==> src/rtl/adc_wr_pkg.sv <==
// Shared types, widths and helpers for the ADC sample writer.
package adc_wr_pkg;

  localparam int unsigned DATA_W = 32;
  localparam int unsigned ADDR_W = 9;
  localparam int unsigned SMP_W  = DATA_W / 2;
  localparam int unsigned CNT_W  = 8;

  typedef enum logic {IDLE, REQ} state_e;

  typedef logic [DATA_W-1:0] word_t;
  typedef logic [ADDR_W-1:0] waddr_t;
  typedef logic [SMP_W-1:0]  smp_t;
  typedef logic [CNT_W-1:0]  cnt_t;

  typedef struct packed {
    waddr_t addr;
    word_t  data;
  } wr_req_t;

  function automatic cnt_t sat_inc(input cnt_t v);
    return (v == '1) ? v : v + CNT_W'(1);
  endfunction

endpackage

==> src/rtl/adc_sample_writer_if.sv <==
// Single-word write request channel towards the memory master driver.
interface adc_sample_writer_if;
  import adc_wr_pkg::*;

  logic   m_req;
  logic   m_we;
  waddr_t m_addr;
  word_t  m_wdata;
  logic   m_ack;

  modport master (output m_req, m_we, m_addr, m_wdata, input m_ack);
  modport slave  (input m_req, m_we, m_addr, m_wdata, output m_ack);
endinterface

==> src/rtl/adc_sample_writer_sync_fifo.sv <==
// Small synchronous FIFO; pointers carry one extra wrap bit to tell full from empty.
module sync_fifo #(
  parameter int unsigned WIDTH = 32,
  parameter int unsigned DEPTH = 4
) (
  input  logic             clk,
  input  logic             nreset,
  input  logic             push,
  input  logic [WIDTH-1:0] push_data,
  input  logic             pop,
  output logic [WIDTH-1:0] head_c,
  output logic             full_c,
  output logic             empty_c
);

  localparam int unsigned IDX_W = (DEPTH > 1) ? $clog2(DEPTH) : 1;
  localparam int unsigned PTR_W = IDX_W + 1;

  logic [WIDTH-1:0] mem_q [DEPTH];
  logic [WIDTH-1:0] mem_d [DEPTH];
  logic [PTR_W-1:0] wr_q, wr_d, rd_q, rd_d;
  logic             wr_en, rd_en;

  assign empty_c = (wr_q == rd_q);
  assign full_c  = (wr_q[IDX_W] != rd_q[IDX_W]) && (wr_q[IDX_W-1:0] == rd_q[IDX_W-1:0]);
  assign head_c  = mem_q[rd_q[IDX_W-1:0]];

  // A simultaneous pop frees the slot, so a push into a full FIFO still lands.
  assign rd_en = pop & ~empty_c;
  assign wr_en = push & (~full_c | rd_en);

  always_comb begin
    mem_d = mem_q;
    wr_d  = wr_q;
    rd_d  = rd_q;
    if (wr_en) begin
      mem_d[wr_q[IDX_W-1:0]] = push_data;
      wr_d = wr_q + PTR_W'(1);
    end
    if (rd_en) begin
      rd_d = rd_q + PTR_W'(1);
    end
  end

  always_ff @(posedge clk or negedge nreset) begin
    if (!nreset) begin
      mem_q <= '{default: '0};
      wr_q  <= '0;
      rd_q  <= '0;
    end else begin
      mem_q <= mem_d;
      wr_q  <= wr_d;
      rd_q  <= rd_d;
    end
  end

endmodule

==> src/rtl/adc_sample_writer.sv <==
// Packs 16-bit sample pairs into words, buffers them and writes them
// one at a time into a circular memory window, reporting window events.
module adc_sample_writer
  import adc_wr_pkg::*;
#(
  parameter int unsigned FIFO_DEPTH = 4,
  parameter waddr_t      BASE_ADDR  = 9'h100,
  parameter int unsigned BUF_WORDS  = 64
) (
  input  logic                       clk,
  input  logic                       nreset,
  input  logic                       enable,
  input  logic                       smp_valid,
  input  smp_t                       smp_data,
  output logic                       smp_ready,
  adc_sample_writer_if.master        m_if,
  output waddr_t                     wr_ptr,
  output cnt_t                       wrap_count,
  output cnt_t                       drop_count,
  output logic                       half_irq,
  output logic                       full_irq
);

  localparam waddr_t LAST_ADDR = waddr_t'(32'(BASE_ADDR) + BUF_WORDS - 32'd1);
  localparam waddr_t HALF_ADDR = waddr_t'(32'(BASE_ADDR) + BUF_WORDS / 32'd2 - 32'd1);

  logic    half_q, half_d;
  smp_t    low_q, low_d;
  word_t   word_q, word_d;
  logic    push_q, push_d;
  state_e  state_q, state_d;
  logic    m_req_q, m_req_d;
  wr_req_t req_q, req_d;
  waddr_t  wr_ptr_q, wr_ptr_d;
  cnt_t    wrap_q, wrap_d;
  cnt_t    drop_q, drop_d;
  logic    half_irq_q, half_irq_d;
  logic    full_irq_q, full_irq_d;

  logic    fifo_pop;
  word_t   fifo_head;
  logic    fifo_full, fifo_empty;

  sync_fifo #(.WIDTH(DATA_W), .DEPTH(FIFO_DEPTH)) u_fifo (
    .clk       (clk),
    .nreset    (nreset),
    .push      (push_q),
    .push_data (word_q),
    .pop       (fifo_pop),
    .head_c    (fifo_head),
    .full_c    (fifo_full),
    .empty_c   (fifo_empty)
  );

  // Sample packer: first sample parks in the low half, second completes the word.
  always_comb begin
    half_d = half_q;
    low_d  = low_q;
    word_d = word_q;
    push_d = 1'b0;
    if (!enable) begin
      half_d = 1'b0;
    end else if (smp_valid) begin
      if (half_q) begin
        word_d = {smp_data, low_q};
        push_d = 1'b1;
        half_d = 1'b0;
      end else begin
        low_d  = smp_data;
        half_d = 1'b1;
      end
    end
  end

  // Write FSM; returning to IDLE after each ack gives the one-cycle request gap.
  always_comb begin
    state_d    = state_q;
    m_req_d    = m_req_q;
    req_d      = req_q;
    wr_ptr_d   = wr_ptr_q;
    wrap_d     = wrap_q;
    drop_d     = drop_q;
    half_irq_d = 1'b0;
    full_irq_d = 1'b0;
    fifo_pop   = 1'b0;
    case (state_q)
      IDLE: begin
        if (!fifo_empty) begin
          state_d    = REQ;
          m_req_d    = 1'b1;
          req_d.addr = wr_ptr_q;
          req_d.data = fifo_head;
        end
      end
      REQ: begin
        if (m_if.m_ack) begin
          state_d    = IDLE;
          m_req_d    = 1'b0;
          fifo_pop   = 1'b1;
          half_irq_d = (req_q.addr == HALF_ADDR);
          full_irq_d = (req_q.addr == LAST_ADDR);
          if (wr_ptr_q == LAST_ADDR) begin
            wr_ptr_d = BASE_ADDR;
            wrap_d   = sat_inc(wrap_q);
          end else begin
            wr_ptr_d = wr_ptr_q + ADDR_W'(1);
          end
        end
      end
      default: begin
        state_d = IDLE;
        m_req_d = 1'b0;
      end
    endcase
    if (push_q && fifo_full && !fifo_pop) begin
      drop_d = sat_inc(drop_q);
    end
  end

  always_ff @(posedge clk or negedge nreset) begin
    if (!nreset) begin
      half_q     <= 1'b0;
      low_q      <= '0;
      word_q     <= '0;
      push_q     <= 1'b0;
      state_q    <= IDLE;
      m_req_q    <= 1'b0;
      req_q      <= '{addr: BASE_ADDR, data: '0};
      wr_ptr_q   <= BASE_ADDR;
      wrap_q     <= '0;
      drop_q     <= '0;
      half_irq_q <= 1'b0;
      full_irq_q <= 1'b0;
    end else begin
      half_q     <= half_d;
      low_q      <= low_d;
      word_q     <= word_d;
      push_q     <= push_d;
      state_q    <= state_d;
      m_req_q    <= m_req_d;
      req_q      <= req_d;
      wr_ptr_q   <= wr_ptr_d;
      wrap_q     <= wrap_d;
      drop_q     <= drop_d;
      half_irq_q <= half_irq_d;
      full_irq_q <= full_irq_d;
    end
  end

  assign smp_ready    = enable;
  assign m_if.m_req   = m_req_q;
  assign m_if.m_we    = m_req_q;
  assign m_if.m_addr  = req_q.addr;
  assign m_if.m_wdata = req_q.data;
  assign wr_ptr       = wr_ptr_q;
  assign wrap_count   = wrap_q;
  assign drop_count   = drop_q;
  assign half_irq     = half_irq_q;
  assign full_irq     = full_irq_q;

endmodule

==> src/flat_wrapper.sv <==
// flat-port wrapper written by rule: the top's interface ports become plain ports
module adc_sample_writer_flat import adc_wr_pkg::*;
#(
  parameter int unsigned FIFO_DEPTH = 4,
  parameter waddr_t      BASE_ADDR  = 9'h100,
  parameter int unsigned BUF_WORDS  = 64
)
  (clk, nreset, enable, smp_valid, smp_data, smp_ready, wr_ptr, wrap_count, drop_count, half_irq, full_irq, m_if_m_req, m_if_m_we, m_if_m_addr, m_if_m_wdata, m_if_m_ack);
  adc_sample_writer_if m_if_i ();
  input  logic clk;
  input  logic nreset;
  input  logic enable;
  input  logic smp_valid;
  input  smp_t smp_data;
  output logic smp_ready;
  output waddr_t wr_ptr;
  output cnt_t wrap_count;
  output cnt_t drop_count;
  output logic half_irq;
  output logic full_irq;
  output wire logic [$bits(m_if_i.m_req)-1:0] m_if_m_req;
  output wire logic [$bits(m_if_i.m_we)-1:0] m_if_m_we;
  output wire logic [$bits(m_if_i.m_addr)-1:0] m_if_m_addr;
  output wire logic [$bits(m_if_i.m_wdata)-1:0] m_if_m_wdata;
  input wire logic [$bits(m_if_i.m_ack)-1:0] m_if_m_ack;
  assign m_if_m_req = m_if_i.m_req;
  assign m_if_m_we = m_if_i.m_we;
  assign m_if_m_addr = m_if_i.m_addr;
  assign m_if_m_wdata = m_if_i.m_wdata;
  assign m_if_i.m_ack = m_if_m_ack;
  adc_sample_writer #(.FIFO_DEPTH(FIFO_DEPTH), .BASE_ADDR(BASE_ADDR), .BUF_WORDS(BUF_WORDS)) u_core (.clk(clk), .nreset(nreset), .enable(enable), .smp_valid(smp_valid), .smp_data(smp_data), .smp_ready(smp_ready), .m_if(m_if_i), .wr_ptr(wr_ptr), .wrap_count(wrap_count), .drop_count(drop_count), .half_irq(half_irq), .full_irq(full_irq));
endmodule
==> config.mk <==
export PLATFORM = asap7
export DESIGN_NAME = adc_sample_writer_flat
export DESIGN_NICKNAME = d
export VERILOG_FILES = /design/src/rtl/adc_wr_pkg.sv /design/src/rtl/adc_sample_writer_if.sv /design/src/rtl/adc_sample_writer_sync_fifo.sv /design/src/rtl/adc_sample_writer.sv /design/src/flat_wrapper.sv
export SDC_FILE = /design/constraint.sdc
export NUM_CORES = 1
export LEC_CHECK = 0
export BUFFER_PORTS_ARGS = -buffer_cell BUFx2_ASAP7_75t_R
export CORE_ASPECT_RATIO = 0.9
export CORE_UTILIZATION = 40
export CORNER = TC
export DETAILED_ROUTE_END_ITERATION = 7
export SLEW_MARGIN = 20
export SYNTH_ARGS = -nofsm -noshare
export SYNTH_HDL_FRONTEND = slang
export SYNTH_SLANG_ARGS = --single-unit
==> constraint.sdc <==
# times in ps, capacitances in fF
create_clock -name clk -period 275 [get_ports clk]
set_input_delay 13.75 -clock clk [delete_from_list [all_inputs] [get_ports clk]]
set_output_delay 13.75 -clock clk [all_outputs]
set_load 2 [all_outputs]
### Word-level counts from Yosys, hierarchy flattened

Cells that the tools add are included.

| operators by class | value |
|---|---|
| $add $sub $neg | 5 |
| $mul | 0 |
| divide/modulo/power cells | 0 |
| order comparisons | 3 |
| equal/unequal tests | 11 |
| shifts and indexed selects | 0 |
| mux-type cells | 25 |
| bitwise gates (word level) | 11 |
| reductions and logical operators | 12 |

Operators by type and width:

| cell | number |
|---|---|
| 128-bit bitwise mux | 1 |
| 32-bit two-way mux | 3 |
| 32-bit binary-select mux with 2-bit select | 1 |
| 32-bit demux with 2-bit select | 1 |
| 9-bit equality test (second input constant) | 3 |
| 8-bit by 1-bit adder with 8-bit output (second input constant) | 2 |
| 8-bit equality test (second input constant) | 2 |
| 1-bit two-way mux | 16 |
| 9-bit by 1-bit adder with 9-bit output (second input constant) | 1 |
| 9-bit two-way mux | 1 |
| 2-bit AND reduction | 4 |
| 3-bit by 1-bit adder with 3-bit output (second input constant) | 2 |
| 3-bit >= comparator (second input constant) | 2 |
| 1-bit NOT | 6 |
| 2-bit NOT with 3-bit output | 2 |
| 3-bit AND reduction | 2 |
| 1-bit logical AND | 4 |
| 2-bit inequality test (second input constant) | 2 |
| 1-bit case mux with 2 select lines | 2 |
| 4-bit AND reduction | 1 |
| 3-bit equality test | 1 |
| 3-bit by 1-bit less-than comparator with 1-bit output (second input constant) | 1 |
| 1-bit bitwise AND | 2 |
| 2-bit equality test | 1 |
| other kinds (4) | 4 |

| storage, ports and cells | value |
|---|---|
| bits in registers | 254 |
| latch bits | 0 |
| RAM bits | 0 |
| memory bits (read-only) | 0 |
| bits of input ports | 21 |
| output and inout port bits | 71 |
| word-level logic and storage cells | 86 |
| memories | 0 |

### Logic depth before layout (Yosys ltp)

| logic depth | value |
|---|---|
| depth in word-level cells | 6 |
| mapped depth | 8 |
| mapped depth without buffers | 5 |

### By module

Synthesis repeated with hierarchy kept, for this count alone.

| unflattened totals | value |
|---|---|
| cells, all modules | 1299 |
| area total of the unflattened synthesis | 182.848 um^2 |

By module, submodules not included:

| module | instances | cells each | area an instance (um^2) | seq. area each (um^2) |
|---|---|---|---|---|
| sync_fifo | 1 | 777 | 104.393 | 50.797 |
| adc_sample_writer | 1 | 522 | 78.455 | 45.490 |

### Least setup slack after synthesis

No wires, ideal clock.

| timing path | value |
|---|---|
| path type | register to register |
| start point | reg u_core.u_fifo.wr_q[0] |
| end point | reg u_core.req_q (netlist bit u_core.m_if.m_wdata[22]) |
| setup time | 25.8 ps |
| arrival time | 246.4 ps |
| data required time | 249.2 ps |
| path slack | 2.7 ps |
| cell stages (with the launch flop) | 8 |
| buffers on the path | 2 |
| clock period less this slack | 272.3 ps |
| cell sequence | DFFASRHQNx1 -> BUFx6f -> XOR2x2 -> OR3x1 -> AND2x4 -> BUFx6f -> OA211x2 -> AOI21x1 |

| on the way | value |
|---|---|
| word-level cells in the longest chain between the ends | 3 |

RTL lines:

| what | RTL line | RTL |
|---|---|---|
| from (decl) | adc_sample_writer_sync_fifo.sv:21 | `logic [PTR_W-1:0] wr_q, wr_d, rd_q, rd_d;` |
| from (signal assigned) | adc_sample_writer_sync_fifo.sv:52 | `wr_q <= wr_d;` |
| 3-bit equality test | adc_sample_writer_sync_fifo.sv:24 | `assign empty_c = (wr_q == rd_q);` |
| 1-bit NOT (no line) | - |  |
| 2-bit AND reduction (no line) | - |  |
| to (signal assigned) | adc_sample_writer.sv:128 | `req_q <= '{addr: BASE_ADDR, data: '0};` |
| to (signal assigned) | adc_sample_writer.sv:141 | `req_q <= req_d;` |
| to (decl) | adc_sample_writer.sv:33 | `wr_req_t req_q, req_d;` |

No other way between the ends.
A chain may end at the register's enable or synchronous reset.

### Final worst setup path

| timing path | value |
|---|---|
| start point | reg u_core.u_fifo.rd_q[1] |
| end point | reg u_core.u_fifo.mem_q[85] (netlist name) |

| on the way | value |
|---|---|
| word-level cells in the longest chain between the ends | 5 |
| elaborated cells between the ends (all ways) | 8 |
| those cells by class | eq/ne: 2; bitwise: 5; reduce/logical: 1 |

RTL lines:

| what | RTL line | RTL |
|---|---|---|
| from (decl) | adc_sample_writer_sync_fifo.sv:21 |  |
| from (signal assigned) | adc_sample_writer_sync_fifo.sv:53 | `rd_q <= rd_d;` |
| 3-bit equality test / 2-bit equality test (equally long branches) | adc_sample_writer_sync_fifo.sv:24, adc_sample_writer_sync_fifo.sv:25 |  |
| 1-bit NOT (no line) / 1-bit logical AND (equally long branches) | - |  |
| 1-bit bitwise AND / 1-bit NOT (equally long branches) | adc_sample_writer_sync_fifo.sv:29, adc_sample_writer_sync_fifo.sv:30 |  |
| 1-bit OR * | adc_sample_writer_sync_fifo.sv:30 | `assign wr_en = push & (~full_c \| rd_en);` |
| 1-bit bitwise AND * | adc_sample_writer_sync_fifo.sv:30 |  |
| to (signal assigned) | adc_sample_writer_sync_fifo.sv:51 | `mem_q <= mem_d;` |
| to (decl) | adc_sample_writer_sync_fifo.sv:19 | `logic [WIDTH-1:0] mem_q [DEPTH];` |

Every way passes the cells marked *; elsewhere a longest branch is shown, timed or not.

==> results by stage <==
Cells and area:
- Summing all multi-input logic gate instances after layout gives 70.0 sq um.
- The repair_antennas step left the layout with diodes totalling 0.
- The layout filler cell count is 2,283.
- Cells fill between 40% and 50% of the core in the end.
- The fraction of layout instances using a drive strength above 1 is between 30% and 40%.
- The area growth from synthesis to layout is 20.8%.
- In the final design database the tool counted 1,634 nets.
- The sequential cell area is 96.3 sq um.

Setup path:
- The worst-path maximum fanout is 14.
- At the worst endpoint, the required time is roughly 350 ps.
- The critical path capture point type is a flip-flop.
- In this design, the critical path's most frequently occurring cell is AOI21x1.
- STA classifies the critical path startpoint as a flip-flop.
- The arrival time of data at the critical path endpoint is 352 ps.
- The category of the most critical setup path is flip-flop to flip-flop.
- Traced cell by cell, the critical path runs through XOR2x2 -> NOR2x2 -> AOI21x1 -> AND3x4 -> BUFx12f -> AOI21x1.
- The longest individual stage delay on the worst path is 68 ps.
- For this design, the slowest cell found on the critical path is DFFASRHQNx1.

Placement:
- During placement, the flow inserted port buffers numbering 91.
- The post-DP HPWL is 2.60 mm.
- The placement-stage worst setup slack is -15.7 ps.
- The last weighted congestion value of the routability-driven placer is 0.557.

Power and ir drop:
- The share of total power dissipated in sequential elements is 41.2%.
- The switching power is 0.00175 W.
- The highest ir drop seen on vdd is 8.47 mV.
- Combinational logic is responsible for 41.9% of the overall power.
- Per report_power, the clock group accounts for 16.9% of the total.
- For this design the ratio of total power to cell area is 22,600 nW/um^2.
- The standby leakage power is roughly 170 nW.
- Internal power comes to approximately 0.0032 W.
- The net switching share of the total power is 35.5%.

Yosys:
- Synthesis instantiated 26 different standard cells from the library.
- Summing every instance area after synthesis gives 181 sq um.
- The mean post-synth cell area is 0.153 sq um.
- After synthesis the netlist holds a flip-flop and latch count of 254.
- Sorting the synthesized cells by area gives the leading types as DFFASRHQNx1, AOI21x1, AND2x2, OA211x2, AO21x1.
- The most common flop cell mapped by yosys is DFFASRHQNx1.
- Of the synthesized area, sequential elements account for 53.3%.
- The top cell type by area accounts for roughly 53% of the synthesized area.
- The leading area contributor after synthesis is DFFASRHQNx1.
- For this run, the number of Yosys warnings is 1.
- After synthesis, the share of flip-flops with an asynchronous set or reset is 100%.
- In the synthesized netlist, the number of instances is 1,179.

Global route:
- The total grt overflow is 0.
- The first global-routing pass estimated around 6 mm of wire.
- The total global-route track usage is between 8 and 9%.
- Entering global routing, the biggest net connects between 60 and 70 pins.
- The number of global-route vias before repair is 10,500.

STA:
- Setup repair after global routing could not meet its margin everywhere.
- The portion of the clock cycle consumed by the worst path in the final layout is 101%.
- The worst setup skew after layout is 7.62 ps.
- For the final routed database, the setup TNS stands at -14.7 ps.
- Setup violations remaining at the end of the flow were counted as 9.
- At the pin with the least slew margin, the transition time is 127 ps.
- In this run the tightest slew margin relative to its limit is 60.5%.
- The minimum period implied by the final worst setup slack is 278 ps.
- The total count of max-transition violations in the final report is 0.
- The final worst slack is -3.33 ps.
- The hold violation total from the final report was 0.
- The tightest hold path in the finished design has a slack of 4.10 ps.
- The fmax is between 3 and 4 GHz.

Status:
- The run finished, with violations left.
- The final reports fail on setup timing.

Routing:
- In the routed design, unresolved DRC markers number 0.
- After detailed routing, the M3 layer carries 1.89 mm of wire.
- After detailed routing, the wire length on M2 is 1.66 mm.
- The detailed router finished its first iteration with 260 violations.
- The uppermost signal routing layer after detailed routing is M5.
- The post-route antenna net violation count is 0.
- The detailed-route vias per instance is 6.72.
- For this run, the detailed router's first-pass iteration total came to 2.
- The final route contains 11,900 vias.
- Dividing the detail-routed wire length by the instance count gives 2.22 um.
- The M4 layer wire length in the routed design is 326 um.
- The aggregate routed wire length is 3.94 mm.

Die:
- 92 I/O pins were placed.
- The initial utilization of the core area, before any placement, comes to 40.4%.
- In this run the standard cell core region covers 447 sq um.
- The die covers 540 sq um.
- From bottom edge to top edge, the die measures 22.2 um.
- The floorplan has 74 rows.
- The die is between 20 and 25 um wide.

CTS:
- In this run the number of H-tree levels came out at 1.
- The clock root buffer master is BUFx8.
- The later pin in the worst-skew pair is clocked with a latency of approximately 85 ps.
- Clock-pin slew was measured on the worst setup and hold paths at 16 ps.
- Buffers inserted during clock tree synthesis total 16.
- The number of sinks handled by clock tree synthesis is around 250.
- The maximum count of clock buffers along a single path is 3.
- TritonCTS built the clock tree.

Worst hold path:
- The class of the tightest hold or removal check is input pin to flip-flop.

Flow run:
- The max-cap violation count is 0.
==> worst max-delay path: cells and delay by family, from the launching register on <==
kind / cells / cell delay, ps
compound gates: 2 / 50
xor+xnor: 1 / 48
buf+inv: 1 / 24
flops: 1 / 68
simple gates: 2 / 67
==> kinds of logic (layout without fill, tap and decap cells) <==
kind of cell	Yosys count	count (layout)	synth area share, %
compound gates	344	344	20.8
xor+xnor	22	22	1.95
buf+inv	248	436	8.50
flops	254	254	53.3
other cells	1	254	0.0242
simple gates	310	312	15.3
==> registers in the layout (all words and copies together) (netlist names) <==
name                 cells
u_core.u_fifo.mem_q    128
u_core.push_q            1
u_core.m_if.m_req        1
u_core.state_q           1
u_core.m_if.m_wdata     32
u_core.wrap_count        8
u_core.u_fifo.rd_q       3
u_core.low_q            16
u_core.drop_count        8
u_core.full_irq          1
u_core.u_fifo.wr_q       3
u_core.word_q           32
u_core.m_if.m_addr       9
u_core.wr_ptr            9
u_core.half_q            1
u_core.half_irq          1
==> routing by layer <==
layer,up-vias,global-route usage (%)
M1,4391,-
M4,65,1.96
M2,6856,22.7
M7,-,0
M3,579,17.4
M5,0,0.972
M6,0,0
==> worst paths after layout <==
| check | cells after the start | slack [ps] | startpoint | end |
|---|---|---|---|---|
| worst max register to register | 6 | -3 | u_core.u_fifo.rd_q[1] | u_core.u_fifo.mem_q[85] |
| worst min register to register | 1 | 58 | u_core.m_if.m_wdata[8] | u_core.m_if.m_wdata[8] |
| worst max-delay path | 6 | -3 | u_core.u_fifo.rd_q[1] | u_core.u_fifo.mem_q[85] |
| min in group asynchronous | 5 | 6 | nreset | u_core.m_if.m_wdata[3] |
| max in group asynchronous | 7 | 165 | nreset | u_core.m_if.m_addr[8] |
| worst min-delay path | 5 | 4 | smp_data[6] | u_core.low_q[6] |
==> area by class of cell <==
cell class | instances | area share (%)
flip-flops and latches | 254 | 44.1
multi-input cells | 678 | 32.1
repair buffers | 263 | 10.9
tie cells | 254 | 5.09
inverters | 146 | 2.93
clock buffers | 20 | 2.57
well taps | 148 | 1.98
clock inverters | 7 | 0.254
==> cell usage after synthesis, types with 2 or more instances <==
library cell,instances
OR5x1,5
DFFASRHQNx1,254
AOI21x1,180
BUFx2,81
XOR2x2,5
AND5x1,3
NAND2x1,35
AND2x2,183
AND4x1,2
BUFx6f,21
INVx1,146
AO21x1,80
OA211x2,65
OR2x2,2
OR4x1,9
OA21x2,15
NOR2x1,45
XNOR2x2,17
OAI21x1,3
OR3x1,12
AND3x1,11
==> power by group through the flow <==
stage                     clock, W  combinational (W)  sequential (W)
after floorplan                  0            0.00172         0.00190
final                     0.000833            0.00206         0.00203
after detailed placement         0            0.00193         0.00205
after CTS                 0.000845            0.00198         0.00203
after global routing      0.000875            0.00217         0.00205
after global placement           0            0.00191         0.00205
==> repair_timing <==
action                                 CTS  global route
setup endpoints to repair               47           108
hold buffers                            91             1
endpoints found under the hold margin  265             1
setup buffers                            0             8
gates resized for setup                  6            36
pin swaps                                0            20
cloned                                   0             3
==> cell usage in the layout (no fill, tap or decap), types with 7 or more instances in the layout <==
master,synthesis,routed
DFFASRHQNx1,254,254
TIEHIx1,1,254
BUFx2,81,182
AND2x2,183,181
AOI21x1,180,180
INVx1,146,145
AO21x1,80,80
OA211x2,65,65
NOR2x1,45,45
BUFx3,0,41
NAND2x1,35,31
BUFx6f,21,26
XNOR2x2,17,17
OA21x2,15,15
BUFx16f,0,15
OR3x1,12,11
OR4x1,9,9
BUFx12f,0,8
AND3x1,11,7
==> through the flow <==
step	power (W)	instances	cell area, sq um
finish	0.00492	1770	218
detailed placement	0.00398	1638	201
global placement	0.00396	1638	201
floorplan	0.00362	1432	192
global route	0.00510	1770	218
CTS	0.00485	1756	214
No activity file was read; power rests on OpenSTA's default activity.
